--- src/rtl/cpu_pkg.sv ---
// -----------------------------------------------------------------------------
// cpu_pkg
// Shared definitions for the Master CPU control path:
//   - control opcodes (LDR/STR/B/HLT); opcodes below OP_LDR are ALU operations
//   - ARM-style condition codes
//   - bit positions of N/Z/C/V inside the 4-bit flag word
//   - sequencer state encoding
// -----------------------------------------------------------------------------
package cpu_pkg;

    localparam logic [3:0] OP_LDR = 4'hC;
    localparam logic [3:0] OP_STR = 4'hD;
    localparam logic [3:0] OP_B   = 4'hE;
    localparam logic [3:0] OP_HLT = 4'hF;

    localparam logic [3:0] COND_EQ = 4'h0;
    localparam logic [3:0] COND_NE = 4'h1;
    localparam logic [3:0] COND_CS = 4'h2;
    localparam logic [3:0] COND_CC = 4'h3;
    localparam logic [3:0] COND_MI = 4'h4;
    localparam logic [3:0] COND_PL = 4'h5;
    localparam logic [3:0] COND_VS = 4'h6;
    localparam logic [3:0] COND_VC = 4'h7;
    localparam logic [3:0] COND_HI = 4'h8;
    localparam logic [3:0] COND_LS = 4'h9;
    localparam logic [3:0] COND_GE = 4'hA;
    localparam logic [3:0] COND_LT = 4'hB;
    localparam logic [3:0] COND_GT = 4'hC;
    localparam logic [3:0] COND_LE = 4'hD;
    localparam logic [3:0] COND_AL = 4'hE;
    localparam logic [3:0] COND_NV = 4'hF;

    localparam int FLG_N = 3;
    localparam int FLG_Z = 2;
    localparam int FLG_C = 1;
    localparam int FLG_V = 0;

    typedef enum logic [2:0] {
        ST_IDLE,
        ST_FETCH,
        ST_DECODE,
        ST_EXECUTE,
        ST_MEM,
        ST_WB,
        ST_HALT
    } state_t;

    // Everything below the first control opcode goes through the ALU.
    function automatic logic is_alu_op(input logic [3:0] op);
        return op < OP_LDR;
    endfunction

endpackage

--- src/rtl/cpu_sequencer_if.sv ---
// -----------------------------------------------------------------------------
// cpu_sequencer_if
// Bus between the sequencer and the rest of the core.
//   master (sequencer): drives instruction RAM enable/address, Instr, Pc,
//                       Flag, ALU enable, register write strobe, data RAM
//                       enable/direction; receives Ins_Data and New_Flag.
//   slave  (core side): the mirror image.
// -----------------------------------------------------------------------------
interface cpu_sequencer_if #(
    parameter int PC_W = 8
);
    logic            Ins_Enable;
    logic [PC_W-1:0] Ins_Addr;
    logic [31:0]     Ins_Data;
    logic [31:0]     Instr;
    logic [PC_W-1:0] Pc;
    logic [3:0]      New_Flag;
    logic [3:0]      Flag;
    logic            Alu_Enable;
    logic            Reg_WE;
    logic            Mem_Enable;
    logic            Mem_RW;

    modport master (
        output Ins_Enable, Ins_Addr, Instr, Pc, Flag,
               Alu_Enable, Reg_WE, Mem_Enable, Mem_RW,
        input  Ins_Data, New_Flag
    );

    modport slave (
        input  Ins_Enable, Ins_Addr, Instr, Pc, Flag,
               Alu_Enable, Reg_WE, Mem_Enable, Mem_RW,
        output Ins_Data, New_Flag
    );
endinterface

--- src/rtl/cpu_sequencer_cond_check.sv ---
// -----------------------------------------------------------------------------
// cond_check
// Combinational ARM-style condition evaluator.
//   cond : 4-bit condition field of the instruction
//   flag : {N,Z,C,V}
//   pass : 1 when the instruction should execute
// -----------------------------------------------------------------------------
module cond_check
    import cpu_pkg::*;
(
    input  logic [3:0] cond,
    input  logic [3:0] flag,
    output logic       pass
);
    logic n, z, c, v;

    assign n = flag[FLG_N];
    assign z = flag[FLG_Z];
    assign c = flag[FLG_C];
    assign v = flag[FLG_V];

    always_comb begin
        pass = 1'b0;
        case (cond)
            COND_EQ: pass = z;
            COND_NE: pass = !z;
            COND_CS: pass = c;
            COND_CC: pass = !c;
            COND_MI: pass = n;
            COND_PL: pass = !n;
            COND_VS: pass = v;
            COND_VC: pass = !v;
            COND_HI: pass = c && !z;
            COND_LS: pass = !c || z;
            COND_GE: pass = (n == v);
            COND_LT: pass = (n != v);
            COND_GT: pass = !z && (n == v);
            COND_LE: pass = z || (n != v);
            COND_AL: pass = 1'b1;
            default: pass = 1'b0;   // NV
        endcase
    end
endmodule

--- src/rtl/cpu_sequencer.sv ---
// -----------------------------------------------------------------------------
// cpu_sequencer
// Multi-cycle control sequencer: owns Pc, Instr, the NZCV flag register and
// the FETCH/DECODE/EXECUTE/MEM/WB state machine, plus a retired counter.
//   Clk, Reset      : clock, synchronous active-high reset
//   Run             : start pulse, only looked at in IDLE
//   bus (master)    : instruction/data RAM control, Instr, Pc, Flag, strobes
//   Halted          : core stopped by HLT (leaves only through Reset)
//   Retired_Count   : instructions retired since reset (wraps)
// All outputs come straight from flops; the strobes are computed from the
// next state so they line up with the state they belong to.
// -----------------------------------------------------------------------------
module cpu_sequencer
    import cpu_pkg::*;
#(
    parameter int PC_W    = 8,
    parameter int RAM_LAT = 1,
    parameter int CNT_W   = 32
) (
    input  logic             Clk,
    input  logic             Reset,
    input  logic             Run,
    cpu_sequencer_if.master  bus,
    output logic             Halted,
    output logic [CNT_W-1:0] Retired_Count
);
    // Shared FETCH/MEM wait counter; RAM_LAT is at most 4, so 2 bits suffice.
    localparam logic [1:0] LAT_LAST = 2'(RAM_LAT - 1);

    state_t            state_q,    state_d;
    logic [PC_W-1:0]   pc_q,       pc_d;
    logic [31:0]       instr_q,    instr_d;
    logic [3:0]        flag_q,     flag_d;
    logic [CNT_W-1:0]  ret_q,      ret_d;
    logic [1:0]        lat_q,      lat_d;
    logic              ins_en_q,   ins_en_d;
    logic              alu_en_q,   alu_en_d;
    logic              reg_we_q,   reg_we_d;
    logic              mem_en_q,   mem_en_d;
    logic              mem_rw_q,   mem_rw_d;
    logic              halted_q,   halted_d;

    logic [3:0]        opcode;
    logic              s_bit;
    logic [PC_W-1:0]   target;
    logic              cond_pass;

    assign opcode = instr_q[27:24];
    assign s_bit  = instr_q[23];
    assign target = instr_q[3 +: PC_W];

    cond_check u_cond_check (
        .cond (instr_q[31:28]),
        .flag (flag_q),
        .pass (cond_pass)
    );

    always_comb begin
        state_d = state_q;
        pc_d    = pc_q;
        instr_d = instr_q;
        flag_d  = flag_q;
        ret_d   = ret_q;
        lat_d   = lat_q;

        case (state_q)
            ST_IDLE: begin
                lat_d = 2'd0;
                if (Run) begin
                    state_d = ST_FETCH;
                end
            end
            ST_FETCH: begin
                if (lat_q == LAT_LAST) begin
                    instr_d = bus.Ins_Data;
                    lat_d   = 2'd0;
                    state_d = ST_DECODE;
                end else begin
                    lat_d = lat_q + 2'd1;
                end
            end
            ST_DECODE: begin
                if (cond_pass) begin
                    state_d = ST_EXECUTE;
                end else begin
                    // Skipped instructions are neither retired nor written.
                    pc_d    = pc_q + PC_W'(1);
                    state_d = ST_FETCH;
                end
            end
            ST_EXECUTE: begin
                if (is_alu_op(opcode)) begin
                    if (s_bit) begin
                        flag_d = bus.New_Flag;
                    end
                    state_d = ST_WB;
                end else begin
                    case (opcode)
                        OP_LDR, OP_STR: begin
                            lat_d   = 2'd0;
                            state_d = ST_MEM;
                        end
                        OP_B: begin
                            pc_d    = target;
                            ret_d   = ret_q + CNT_W'(1);
                            state_d = ST_FETCH;
                        end
                        default: begin  // HLT
                            ret_d   = ret_q + CNT_W'(1);
                            state_d = ST_HALT;
                        end
                    endcase
                end
            end
            ST_MEM: begin
                if (lat_q == LAT_LAST) begin
                    lat_d   = 2'd0;
                    state_d = ST_WB;
                end else begin
                    lat_d = lat_q + 2'd1;
                end
            end
            ST_WB: begin
                pc_d    = pc_q + PC_W'(1);
                ret_d   = ret_q + CNT_W'(1);
                state_d = ST_FETCH;
            end
            ST_HALT: begin
                state_d = ST_HALT;
            end
            default: begin
                state_d = ST_IDLE;
            end
        endcase

        // Registered strobes, decoded from the state being entered.
        ins_en_d = (state_d == ST_FETCH);
        alu_en_d = (state_d == ST_EXECUTE) || (state_d == ST_MEM) || (state_d == ST_WB);
        mem_en_d = (state_d == ST_MEM);
        mem_rw_d = !((state_d == ST_MEM) && (opcode == OP_STR));
        reg_we_d = (state_d == ST_WB) && (opcode != OP_STR);
        halted_d = (state_d == ST_HALT);
    end

    always_ff @(posedge Clk) begin
        if (Reset) begin
            state_q  <= ST_IDLE;
            pc_q     <= '0;
            instr_q  <= '0;
            flag_q   <= 4'b0000;
            ret_q    <= '0;
            lat_q    <= 2'd0;
            ins_en_q <= 1'b0;
            alu_en_q <= 1'b0;
            reg_we_q <= 1'b0;
            mem_en_q <= 1'b0;
            mem_rw_q <= 1'b1;
            halted_q <= 1'b0;
        end else begin
            state_q  <= state_d;
            pc_q     <= pc_d;
            instr_q  <= instr_d;
            flag_q   <= flag_d;
            ret_q    <= ret_d;
            lat_q    <= lat_d;
            ins_en_q <= ins_en_d;
            alu_en_q <= alu_en_d;
            reg_we_q <= reg_we_d;
            mem_en_q <= mem_en_d;
            mem_rw_q <= mem_rw_d;
            halted_q <= halted_d;
        end
    end

    assign bus.Ins_Enable = ins_en_q;
    assign bus.Ins_Addr   = pc_q;
    assign bus.Pc         = pc_q;
    assign bus.Instr      = instr_q;
    assign bus.Flag       = flag_q;
    assign bus.Alu_Enable = alu_en_q;
    assign bus.Reg_WE     = reg_we_q;
    assign bus.Mem_Enable = mem_en_q;
    assign bus.Mem_RW     = mem_rw_q;
    assign Halted         = halted_q;
    assign Retired_Count  = ret_q;

endmodule

--- src/flat_wrapper.sv ---
// flat-port wrapper written by rule: the top's interface ports become plain ports
module cpu_sequencer_flat import cpu_pkg::*;
#(
    parameter int PC_W    = 8,
    parameter int RAM_LAT = 1,
    parameter int CNT_W   = 32
)
  (Clk, Reset, Run, Halted, Retired_Count, bus_Ins_Enable, bus_Ins_Addr, bus_Instr, bus_Pc, bus_Flag, bus_Alu_Enable, bus_Reg_WE, bus_Mem_Enable, bus_Mem_RW, bus_Ins_Data, bus_New_Flag);
  cpu_sequencer_if #(.PC_W(PC_W)) bus_i ();
  input  logic Clk;
  input  logic Reset;
  input  logic Run;
  output logic Halted;
  output logic [CNT_W-1:0] Retired_Count;
  output wire logic [$bits(bus_i.Ins_Enable)-1:0] bus_Ins_Enable;
  output wire logic [$bits(bus_i.Ins_Addr)-1:0] bus_Ins_Addr;
  output wire logic [$bits(bus_i.Instr)-1:0] bus_Instr;
  output wire logic [$bits(bus_i.Pc)-1:0] bus_Pc;
  output wire logic [$bits(bus_i.Flag)-1:0] bus_Flag;
  output wire logic [$bits(bus_i.Alu_Enable)-1:0] bus_Alu_Enable;
  output wire logic [$bits(bus_i.Reg_WE)-1:0] bus_Reg_WE;
  output wire logic [$bits(bus_i.Mem_Enable)-1:0] bus_Mem_Enable;
  output wire logic [$bits(bus_i.Mem_RW)-1:0] bus_Mem_RW;
  input wire logic [$bits(bus_i.Ins_Data)-1:0] bus_Ins_Data;
  input wire logic [$bits(bus_i.New_Flag)-1:0] bus_New_Flag;
  assign bus_Ins_Enable = bus_i.Ins_Enable;
  assign bus_Ins_Addr = bus_i.Ins_Addr;
  assign bus_Instr = bus_i.Instr;
  assign bus_Pc = bus_i.Pc;
  assign bus_Flag = bus_i.Flag;
  assign bus_Alu_Enable = bus_i.Alu_Enable;
  assign bus_Reg_WE = bus_i.Reg_WE;
  assign bus_Mem_Enable = bus_i.Mem_Enable;
  assign bus_Mem_RW = bus_i.Mem_RW;
  assign bus_i.Ins_Data = bus_Ins_Data;
  assign bus_i.New_Flag = bus_New_Flag;
  cpu_sequencer #(.PC_W(PC_W), .RAM_LAT(RAM_LAT), .CNT_W(CNT_W)) u_core (.Clk(Clk), .Reset(Reset), .Run(Run), .bus(bus_i), .Halted(Halted), .Retired_Count(Retired_Count));
endmodule
--- config.mk ---
export PLATFORM = ihp-sg13g2
export DESIGN_NAME = cpu_sequencer_flat
export DESIGN_NICKNAME = d
export VERILOG_FILES = /design/src/rtl/cpu_pkg.sv /design/src/rtl/cpu_sequencer_if.sv /design/src/rtl/cpu_sequencer_cond_check.sv /design/src/rtl/cpu_sequencer.sv /design/src/flat_wrapper.sv
export SDC_FILE = /design/constraint.sdc
export NUM_CORES = 1
export LEC_CHECK = 0
export ABC_AREA = 1
export BUFFER_PORTS_ARGS = -buffer_cell sg13g2_buf_4
export CAP_MARGIN = 0
export CORE_MARGIN = 30
export CORE_UTILIZATION = 53
export CTS_CLUSTER_SIZE = 8
export DETAILED_ROUTE_END_ITERATION = 8
export GPL_ROUTABILITY_DRIVEN = 0
export PLACE_DENSITY = 0.82
export SLEW_MARGIN = 25
export SYNTH_ARGS = -nofsm -noshare
export SYNTH_HDL_FRONTEND = slang
export SYNTH_SLANG_ARGS = --single-unit
--- constraint.sdc ---
create_clock -name Clk -period 1.9 [get_ports Clk]
set_clock_uncertainty 0.1 [all_clocks]
set_input_delay 0.19 -clock Clk [delete_from_list [all_inputs] [get_ports Clk]]
set_output_delay 0.19 -clock Clk [all_outputs]
set_load 0.05 [all_outputs]
# Word level (Yosys, flattened, before mapping)
# Index checks and enable logic that the tools add are counted.
[totals]
inputBits = 39
ff_bits = 87
word_cells = 97
[classes]
addsub = 3
n_eq_ne = 36
magnitude_cmp = 1
reduce_logical = 26
n_mux = 19
[op_table]
columns = ["cell", "count"]
rows = [
  ["32-bit 2-to-1 mux", 2],
  ["32-bit one-hot mux with 2 select lines", 1],
  ["4-bit equality test, second input constant", 10],
  ["32-bit by 1-bit adder with 32-bit output, second input constant", 1],
  ["8-bit 2-to-1 mux", 3],
  ["8-bit one-hot mux with 3 select lines", 1],
  ["3-bit one-hot mux with 7 select lines", 1],
  ["3-bit equality test, second input constant", 6],
  ["4-bit by 3-bit equality test with 1-bit output, second input constant", 4],
  ["1-bit one-hot mux with 15 select lines", 1],
  ["3-bit 2-to-1 mux", 4],
  ["3-bit by 2-bit equality test with 1-bit output, second input constant", 3],
  ["3-bit AND reduction", 3],
  ["8-bit by 1-bit adder with 8-bit output, second input constant", 1],
  ["4-bit by 2-bit equality test with 1-bit output, second input constant", 2],
  ["2-bit 2-to-1 mux", 4],
  ["3-bit by 1-bit equality test with 1-bit output, second input constant", 2],
  ["2-bit inequality test, second input constant", 3],
  ["2-bit one-hot mux with 3 select lines", 1],
  ["3-bit one-hot mux with 2 select lines", 1],
  ["3-bit nonzero test", 2],
  ["1-bit zero test", 5],
  ["4-bit by 1-bit equality test with 1-bit output, second input constant", 1],
  ["1-bit logical AND", 4],
  ["14 further kinds", 19],
]

# Logic depth before layout (Yosys ltp)
# Gate-level depths: netlist (run 1).
[logic_depth]
word_depth = 8
mapped_depth = 19

# Cells and area by module
# A second synthesis (run 1) with hierarchy kept.
[unflattened]
hier_cells = 513
hier_area_um2 = 7658.5
[modules_own_cells]
columns = ["mod", "instances", "area_each_um2", "cells_each"]
rows = [
  ["cpu_sequencer", 1, 7362.8, 475],
  ["cond_check", 1, 295.7, 38],
]

# Worst setup path before layout (run 1)
# OpenSTA, ideal clock, no wires.
[synth_path]
path_type = "register to register"
startpoint = "register u_core.ret_q[0] (netlist: u_core.Retired_Count[0])"
endpoint = "register u_core.ret_q[29] (netlist: u_core.Retired_Count[29])"
synth_period_minus_slack_ns = 1.792
required_ns = 1.680
setup_slack_ns = 0.108
path_stages_with_launch = 12
arrival_ns = 1.572
path_buffers = 0
cell_sequence = "dfrbpq_1 nand2_1 nor2_1 inv_1 nor3_1 nand4_1 nor3_2 nand4_1 nor3_2 nand3_1 nand2_1 nor2b_2"
[synth_via]
elab_chain_cells = 4
[synth_rtl]
columns = ["item", "line_no", "source"]
rows = [
  ["start, declared", "cpu_sequencer.sv:34", "logic [CNT_W-1:0] ret_q, ret_d;"],
  ["start signal, assigned", "cpu_sequencer.sv:164", "ret_q <= ret_d;"],
  ["32-bit by 1-bit adder with 32-bit output (*)", "cpu_sequencer.sv:105, cpu_sequencer.sv:109, cpu_sequencer.sv:125", ""],
  ["32-bit 2-to-1 mux", "--", ""],
  ["32-bit 2-to-1 mux", "cpu_sequencer.sv:92", "if (is_alu_op(opcode)) begin"],
  ["32-bit one-hot mux with 2 select lines (*)", "cpu_sequencer.sv:66", "case (state_q)"],
]
# Every way passes the cells marked *; elsewhere a longest branch is shown, timed or not. The select of a mux whose other input is x is not followed.
# A chain may end at the register's enable or synchronous reset.

# Final worst setup path (run 1)
[layout_path]
startpoint = "register u_core.state_q[1]"
endpoint = "register u_core.ret_q[29] (netlist: u_core.Retired_Count[29])"
[layout_via]
elab_chain_cells = 3
word_cells_on_any_way = 7
classes_between = "eq/ne (4); mux (1); reduce/logical (2)"
[layout_rtl]
columns = ["item", "line_no", "source"]
rows = [
  ["start, declared", "cpu_sequencer.sv:30", "state_t state_q, state_d;"],
  ["start signal, assigned", "cpu_sequencer.sv:160", "state_q <= state_d;"],
  ["3-bit by 2-bit equality test with 1-bit output / 3-bit equality test (equally long branches)", "cpu_sequencer.sv:66", ""],
  ["2-bit inequality test (no source line) / 2-bit nonzero test (equally long branches)", "--", ""],
  ["3-bit AND reduction (no source line)", "--", ""],
]
# Several ways; a longest one is shown, not always the timed one.

==> results of run 1 <==
[cell usage after synthesis (all sizes together)]
library cell  number
nor4               2
o21ai             54
nand4              6
nor3              44
tiehi              1
and2               4
nand2             41
inv               82
nor2              61
nand3             13
xor2               1
a22oi              4
buf               27
or2                1
and3               1
nand2b             4
dfrbpq            87
xnor2              1
and4               1
nor2b              9
a21oi             62
[registers in the layout, summed over array words and instances, names as in the netlist, 2 cells and up]
name / cells
u_core.state_q: 3
u_core.Retired_Count: 32
u_core.lat_q: 2
u_core.bus.Flag: 4
u_core.bus.Instr: 32
u_core.bus.Ins_Addr: 8
[worst paths after layout]
path,from,depth (start not counted),slack [ps],endpoint
hold reg to reg,u_core.bus.Instr[17],2,190,u_core.bus.Instr[17]
setup reg to reg,u_core.state_q[1],12,80,u_core.Retired_Count[29]
setup / recovery,u_core.state_q[1],12,80,u_core.Retired_Count[29]
hold / removal,Run,4,20,u_core.bus.Mem_Enable
[worst max-delay path, stage by stage (launching register included)]
cell      delay, ps
dfrbpq_1        220
nand2_1          90
nor2b_2         100
nand2_2          80
a21oi_2         150
nand4_1         180
nor3_2          110
nand4_1         110
buf_2           120
nor3_2          140
nand3_1         120
nand2_1          70
nor2b_2         110
[final cells by class]
cell class              count  area (sq um)  share of cell area
flip-flops and latches     87          4270               0.380
repair buffers            201          2730               0.243
multi-input cells         309          2710               0.241
tie cells                  87           631              0.0562
inverters                  82           455              0.0405
clock buffers              17           392              0.0349
clock inverters             9          49.0             0.00436
[per-layer routing]
metal | share of wire | global-route usage
Metal2 | 0.55 | 0.222
Metal3 | 0.41 | 0.117
Metal4 | 0.042 | 0
Metal5 | 0.00072 | 0
[kinds of logic after synthesis]
logic type / share of synthesized area
DFF: 0.559
and+or+nand+nor: 0.205
xor gates and xnor gates: 0.00381
buffers and inverters: 0.0873
AOI/OAI and AO/OA: 0.144
other: 0.000951
[timing repair]
action	CTS	global route
setup endpoints to repair	0	12
hold endpoints to repair	40	0
hold buffers	37	0
setup buffers	0	8
resized for setup	0	7
[cell usage in the layout (no fill, tap or decap), drive strengths merged, types with 4 or more instances in the layout]
| cell type | instances |
|---|---|
| nor2b | 9 |
| dfrbpq | 87 |
| nand3 | 13 |
| nand2 | 41 |
| a21oi | 62 |
| nor3 | 44 |
| nor2 | 61 |
| dlygate4sd3 | 37 |
| inv | 91 |
| nand2b | 4 |
| a22oi | 4 |
| nand4 | 6 |
| tiehi | 87 |
| o21ai | 54 |
| and2 | 4 |
| buf | 181 |
[power groups by stage]
stage,combinational (W),clock (W),sequential (W)
after floorplan,0.000565,0,0.00351
after global placement,0.00157,0,0.00309
after detailed placement,0.00161,0,0.00311
after CTS,0.00166,0.00114,0.00308
after global routing,0.00180,0.00119,0.00311
final,0.00168,0.00111,0.00308
[through the flow]
step / util / hold slack (ps) / area (sq um) / TNS [ps] / worst slack (ps)
after global routing: 0.802 / 18.6 / 11200 / -107 / -48.5
final: 0.802 / 23.6 / 11200 / 0 / 82.7
after floorplan: - / 202 / 8250 / 0 / 108
after detailed placement: 0.721 / 182 / 10100 / 0 / 60.8
after global placement: 0.721 / 177 / 10100 / 0 / 146
after CTS: 0.796 / 6.32 / 11100 / 0 / 37.2
==> results.cfg, run 1 <==
[cts]
cts_max_level = 4
cts-root-buf = buf_4
cts_buffer_depth = 2
numCtsBuffers = 17
clock_latency_ps = 330
cts_sinks = 87
cts_tree = built
cts.clk_slew.worst_paths_ps = 30

[power_and_ir_drop]
p_sw_frac = 0.293
seq_power_share = 0.525
power_density_nw_per_um2 = 523
peakVddDrop_v = 0.00580
switchingPower_w = 0.00172
intPower_w = 0.00415
p_leak_nw = 269
p_total_w = 0.00587
p_clk_frac = 0.189
p_comb_frac = 0.286

[detailed_routing]
wl_metal2_microns = 10600
drtIter0Drc = 229
drc_errors = 0
drt-vias-per-instance = 5.30
metal4_length_microns = 811
first_pass_iters = 4
wl_metal3_microns = 7870
wl_per_cell_microns = 24.4
vias = 4196
wl_microns = 19300
final_antenna_net_count = 0

[synth]
synth_cells = 506
synth-seq-cells = 87
syn_area_per_cell_sq_um = 15.1
synth_area_leaders = dfrbpq_1, a21oi_1, o21ai_1
synth_top_area_share = 0.559
synth_area_leader_cell = dfrbpq_1
syn_area_sq_um = 7630
yosysWarningCount = 1
ys_types = 28
seq_area_frac_synth = 0.559

[floorplan]
core.rowCount = 31
die_area_sq_um = 32400
start_util = 0.545
chipHeight_microns = 180
fp.dieW_microns = 180
io_pins = 129
tap_cells = 0
coreArea_sq_um = 14000

[final_layout]
final_cell_count_no_fill = 792
n_antenna_cell = 0
syn_to_final_growth_pct = 47.2
drive_gt1_frac = 0.206
fillers = 543
nets = 824

[place]
dp_cells = 721
portBuffers = 128
place_hpwl_microns = 14900

[sta]
finalSetupViolCount = 0
post-route-period-util = 0.956
tightestPinTransition_ps = 236
slew_violations = 0
slew_headroom = 0.906
drv_fanout = 1
period_needed_ps = 1820
final-hold-violation-count = 0
fmax_mhz = 550

[critical_path]
end_kind = flip-flop
worst-setup-path-type = flip-flop to flip-flop
path_max_fanout = 5
crit_required_ps = 2010
cp-start-kind = flip-flop
crit_arrival_ps = 1930

[global_route]
overflow = 0
grt_pass1_vias = 4201
grt_pass1_wl_microns = 29300
grt_max_degree = 17
grt_usage = 0.0818
grt_antenna_before_repair = 0

[outcome]
status = complete, but fails checks
violations = max-fanout violations

[job]
maxCapViolations = 0

[worst_hold_path]
hp-class = input port to flip-flop
Note: power is estimated with default switching activity, not from simulation.
==> run 2, diff against run 1 <==
--- a/config.mk
+++ b/config.mk
@@ -9,11 +9,11 @@
 export BUFFER_PORTS_ARGS = -buffer_cell sg13g2_buf_4
 export CAP_MARGIN = 0
 export CORE_MARGIN = 30
-export CORE_UTILIZATION = 53
+export CORE_UTILIZATION = 47
 export CTS_CLUSTER_SIZE = 8
 export DETAILED_ROUTE_END_ITERATION = 8
 export GPL_ROUTABILITY_DRIVEN = 0
-export PLACE_DENSITY = 0.82
+export PLACE_DENSITY = 0.74
 export SLEW_MARGIN = 25
 export SYNTH_ARGS = -nofsm -noshare
 export SYNTH_HDL_FRONTEND = slang
==> run 2 against run 1 <==
Effect of this change:
- the flow still finishes with violations (max-fanout violations)
- clock-buffer cell count stayed put
- global-route usage down 1.1 points
- combinational power up 2%
- clock power is essentially flat
- fmax is 0.56% lower
- worst setup slack got worse by 10 ps
- die area increased by 8.4%
- core utilization fell by 8.1 points
- critical path type unchanged
- largest power group unchanged
==> results.cfg, run 2 (synthesis gave the netlist of run 1 again) <==
[sta]
fin_hold_ws_ps = 22.3
final-hold-violation-count = 0
drv_fanout = 1
fmax_mhz = 547
slew_violations = 0
finalSetupViolCount = 0
period_needed_ps = 1830
post-route-period-util = 0.962
rsz0062_at_grt = yes
tightestPinTransition_ps = 234
slew_headroom = 0.907

[final_layout]
nets = 838
drive_gt1_frac = 0.211
fin_area_sq_um = 11400
layout_common_cells = buf_4, inv_1, tiehi
n_antenna_cell = 0
syn_to_final_growth_pct = 49.4
fin_util = 0.721
layout_commonest_cell = buf_4

[cts]
cts_buffer_depth = 2
cts_sinks = 87
cts.clk_slew.worst_paths_ps = 30
cts_max_level = 4
cts-root-buf = buf_4
numCtsBuffers = 17
clock_latency_ps = 330
cts_tree = built

[global_route]
grt_antenna_before_repair = 0
grt_pass1_vias = 4118
grt_max_degree = 17
grt_usage = 0.0713
grt_pass1_wl_microns = 28800
overflow = 0

[critical_path]
path_max_fanout = 5
cp-start-kind = flip-flop
slowest_delay_ps = 200
rrSetupSlack_ps = 70
worstSetupEndpoint = u_core.Retired_Count[29]
cp_cell_sequence = nand2_1 -> nor2b_2 -> nand2_2 -> a21oi_2 -> nand4_1 -> nor3_2 -> nand4_1 -> nor3_2 -> nand3_1 -> nand2_1 -> nor2b_2
end_kind = flip-flop
crit_arrival_ps = 1940
cp_slowest_cell = dfrbpq_2
setup.worst_path.start = u_core.state_q[0]
worst-setup-path-type = flip-flop to flip-flop
reg2reg_depth = 11
r2r-end = u_core.Retired_Count[29]
crit_required_ps = 2020
timing.rr.start = u_core.state_q[0]

[job]
maxCapViolations = 0

[detailed_routing]
drt-vias-per-instance = 5.22
wl_metal2_microns = 10500
wl_per_cell_microns = 23.7
final_antenna_net_count = 0
drc_errors = 0
wl_microns = 19100
drtIter0Drc = 246
wl_metal3_microns = 7830
first_pass_iters = 4
vias = 4207
metal4_length_microns = 705

[floorplan]
fp.dieW_microns = 187
die_area_sq_um = 35100
start_util = 0.483
coreArea_sq_um = 15800
chipHeight_microns = 187
core.rowCount = 33
tap_cells = 0
io_pins = 129

[place]
place_hpwl_microns = 14800
dpl_cell_area_sq_um = 10100
portBuffers = 128

[power_and_ir_drop]
p_leak_nw = 369
power_density_nw_per_um2 = 519
peakVddDrop_v = 0.00897

[outcome]
status = complete, but fails checks
violations = max-fanout violations

[worst_hold_path]
hp-class = input port to flip-flop
==> run 2: worst min-delay path by stage <==
stage / startpoint / end / slack, ps / cells past startpoint
after floorplan: u_core.lat_q[0] / u_core.lat_q[0] / 200 / 2
after global placement: u_core.bus.Instr[22] / u_core.bus.Instr[22] / 180 / 2
final: Run / u_core.bus.Mem_Enable / 20 / 4
after CTS: Run / u_core.bus.Mem_Enable / 9 / 4
after detailed placement: u_core.bus.Instr[22] / u_core.bus.Instr[22] / 180 / 2
after global routing: Run / u_core.bus.Mem_Enable / 10 / 4
==> run 2: layout make-up <==
class / instances / area, sq um
multi-input combinational: 309 / 2730
fill: 704 / 4410
clock inverter: 9 / 49.0
clock buffer: 17 / 392
timing repair buffer: 215 / 2870
inverter: 82 / 464
tie: 87 / 631
sequential: 87 / 4270
==> run 2: power by group <==
group          internal [W]  switching, W
logic              0.000621       0.00110
clock network      0.000649      0.000468
registers           0.00291      0.000169
==> run 2: metrics by stage <==
| stage | instances | setup slack (ps) | power (W) | setup TNS [ps] |
|---|---|---|---|---|
| final | 806 | 72.4 | 0.00592 | 0 |
| after global routing | 806 | -57.9 | 0.00617 | -62.4 |
| after floorplan | 592 | 108 | 0.00408 | 0 |
| after CTS | 790 | 10.2 | 0.00592 | 0 |
| after detailed placement | 724 | -30.5 | 0.00475 | -30.5 |
| after global placement | 724 | 72.5 | 0.00469 | 0 |
==> run 2: repair_timing <==
| item | 4_1_cts | 5_1_grt |
|---|---|---|
| pin swaps | 1 | 9 |
| setup buffers | 3 | 16 |
| endpoints found under the hold margin | 39 | 0 |
| setup endpoints to repair | 3 | 13 |
| hold buffers | 37 | 0 |
| gates resized for setup | 0 | 16 |
==> run 2: routing by layer <==
layer / up-vias / part of all wire / GRT usage
Metal2: 1862 / 0.55 / 0.189
Metal1: 2224 / - / -
Metal4: 0 / 0.037 / 0.000861
Metal3: 121 / 0.41 / 0.105
Metal5: - / 0 / 0
==> run 2: worst max-delay path, delay by kind of cell, from the launching register on <==
kind,cells,cell delay [ps]
simple gates,10,1280
compound gates,1,120
flops,1,200
==> run 3, diff against run 2 <==
==> constraint.sdc (replaced) <==
create_clock -name Clk -period 2.1 [get_ports Clk]
set_clock_uncertainty 0.1 [all_clocks]
set_input_delay 0.21 -clock Clk [delete_from_list [all_inputs] [get_ports Clk]]
set_output_delay 0.21 -clock Clk [all_outputs]
set_load 0.05 [all_outputs]
==> run 3 against run 2 <==
Effect of this change:
- the flow still finishes with violations (max-fanout violations)
- total power down 9.8%
- first-iteration DRC count down 26%
- fmax down 8.2%
- clock power down 9.8%
- non-clock buffer count down 6
- sequential power down 9.4%
- die area unchanged
- routed wire length down 3.7%
- worst setup slack better by 38 ps
- sequential share of layout area up 0.48 points
- largest cell class unchanged
==> results.cfg, run 3 (synthesis gave the netlist of run 1 again) <==
[outcome]
status = complete, but fails checks
violations = max-fanout violations

[cts]
cts_sinks = 87
cts-root-buf = buf_4
numCtsBuffers = 17
cts_max_level = 4
cts.clk_slew.worst_paths_ps = 40
cts_buffer_depth = 2
cts_tree = built
clock_latency_ps = 340

[critical_path]
slowest_delay_ps = 230
worst-setup-path-type = flip-flop to flip-flop
cp-start-kind = flip-flop
crit_required_ps = 2220
crit_arrival_ps = 2110
end_kind = flip-flop
cp_slowest_cell = dfrbpq_1
path_max_fanout = 6
cp_cell_sequence = nand2_1 -> nor2b_2 -> nand2_2 -> a21oi_2 -> nand4_1 -> buf_2 -> nor3_2 -> nand4_1 -> nor3_2 -> nand3_1 -> nand2_1 -> nor2b_2
cp_num_buf_inv = 1
cp_top_family = simple AND/OR/NAND/NOR gates

[sta]
finalSetupViolCount = 0
tightestPinTransition_ps = 217
fin_setup_tns_ps = 0
final-hold-violation-count = 0
fmax_mhz = 503
period_needed_ps = 1990
drv_fanout = 1
slew_headroom = 0.914
post-route-period-util = 0.948
slew_violations = 0

[global_route]
use_metal2 = 0.178
grt.metal3_usage = 0.108
metal4_usage = 0.000492
grt_pass1_wl_microns = 28100
overflow = 0
grt_usage = 0.0697
grt_antenna_before_repair = 0
grt_max_degree = 17
grt_pass1_vias = 4080
grt_busiest_layer = Metal2

[detailed_routing]
wl_per_cell_microns = 23.0
first_pass_iters = 4
vias = 4093
drt-vias-per-instance = 5.12
drtIter0Drc = 182
wl_microns = 18400
drc_errors = 0
final_antenna_net_count = 0

[floorplan]
chipHeight_microns = 187
fp.dieW_microns = 187
die_area_sq_um = 35100
io_pins = 129
start_util = 0.483
coreArea_sq_um = 15800
core.rowCount = 33
tap_cells = 0

[power_and_ir_drop]
peakVddDrop_v = 0.0121
power_density_nw_per_um2 = 474
p_leak_nw = 373
p_total_w = 0.00534

[worst_hold_path]
hp-class = input port to flip-flop

[final_layout]
nets = 832
layout_common_cells = buf_4, inv_1, tiehi
layout_commonest_cell = buf_4
drive_gt1_frac = 0.196
fillers = 731
n_antenna_cell = 0
multi_input_area_sq_um = 2690
syn_to_final_growth_pct = 47.5
regArea_sq_um = 4270

[job]
maxCapViolations = 0

[place]
portBuffers = 128
place_hpwl_microns = 14800
run 3: cell count changes in the layout (fill, tap and decap cells not counted), sizes merged:
cell	change
dlygate4sd3	-2
buf	-4
run 3: per-stage QoR:
step	std cells	cell area, sq um	setup WS, ps	utilization	hold slack (ps)
finish	800	11300	110	0.712	21.0
global route	800	11300	-3.82	0.712	10.1
CTS	794	11200	80.3	0.709	10.5
detailed placement	733	10200	90.2	0.645	182
global placement	731	10200	189	0.644	178
floorplan	592	8250	308	-	202
run 3: repair_timing:
item,4_1_cts,5_1_grt
resized for setup,0,2
setup endpoints to repair,0,5
setup buffers,0,6
hold buffers,35,0
hold endpoints to repair,35,0
run 3: worst paths after layout:
path,start,to,slack (ps),depth (start not counted)
worst max-delay path,u_core.state_q[1],u_core.Retired_Count[29],110,12
worst min-delay path,bus_Ins_Data[3],u_core.bus.Instr[3],20,3
worst max register to register,u_core.state_q[1],u_core.Retired_Count[29],110,12
worst min register to register,u_core.bus.Instr[2],u_core.bus.Instr[2],190,2
run 3: cell type report:
cell class,instances,share of cell area
Tie cell,87,0.0561
Sequential cell,87,0.379
Multi-Input combinational cell,309,0.239
Clock inverter,9,0.00435
Inverter,82,0.0403
Clock buffer,17,0.0348
Timing Repair Buffer,209,0.246
run 3: routing by layer:
layer	up-vias	wire length, microns
Metal1	2200	-
Metal2	1810	10300
Metal3	81	7780
Metal4	2	313
Metal5	-	4
run 3: where the power goes:
| group | total, W | internal, W | switching (W) |
|---|---|---|---|
| clock | 0.00101 | 0.000587 | 0.000421 |
| combinational | 0.00154 | 0.000563 | 0.000977 |
| sequential | 0.00279 | 0.00263 | 0.000155 |
| total | 0.00534 | 0.00378 | 0.00155 |
run 3: worst reg2reg max path, stage delays in order, from the launching register on:
cell      delay (ps)
dfrbpq_1         230
nand2_1          100
nor2b_2          140
nand2_2           90
a21oi_2          120
nand4_1          140
buf_2            120
nor3_2           120
nand4_1          230
nor3_2           210
nand3_1          130
nand2_1           50
nor2b_2          100
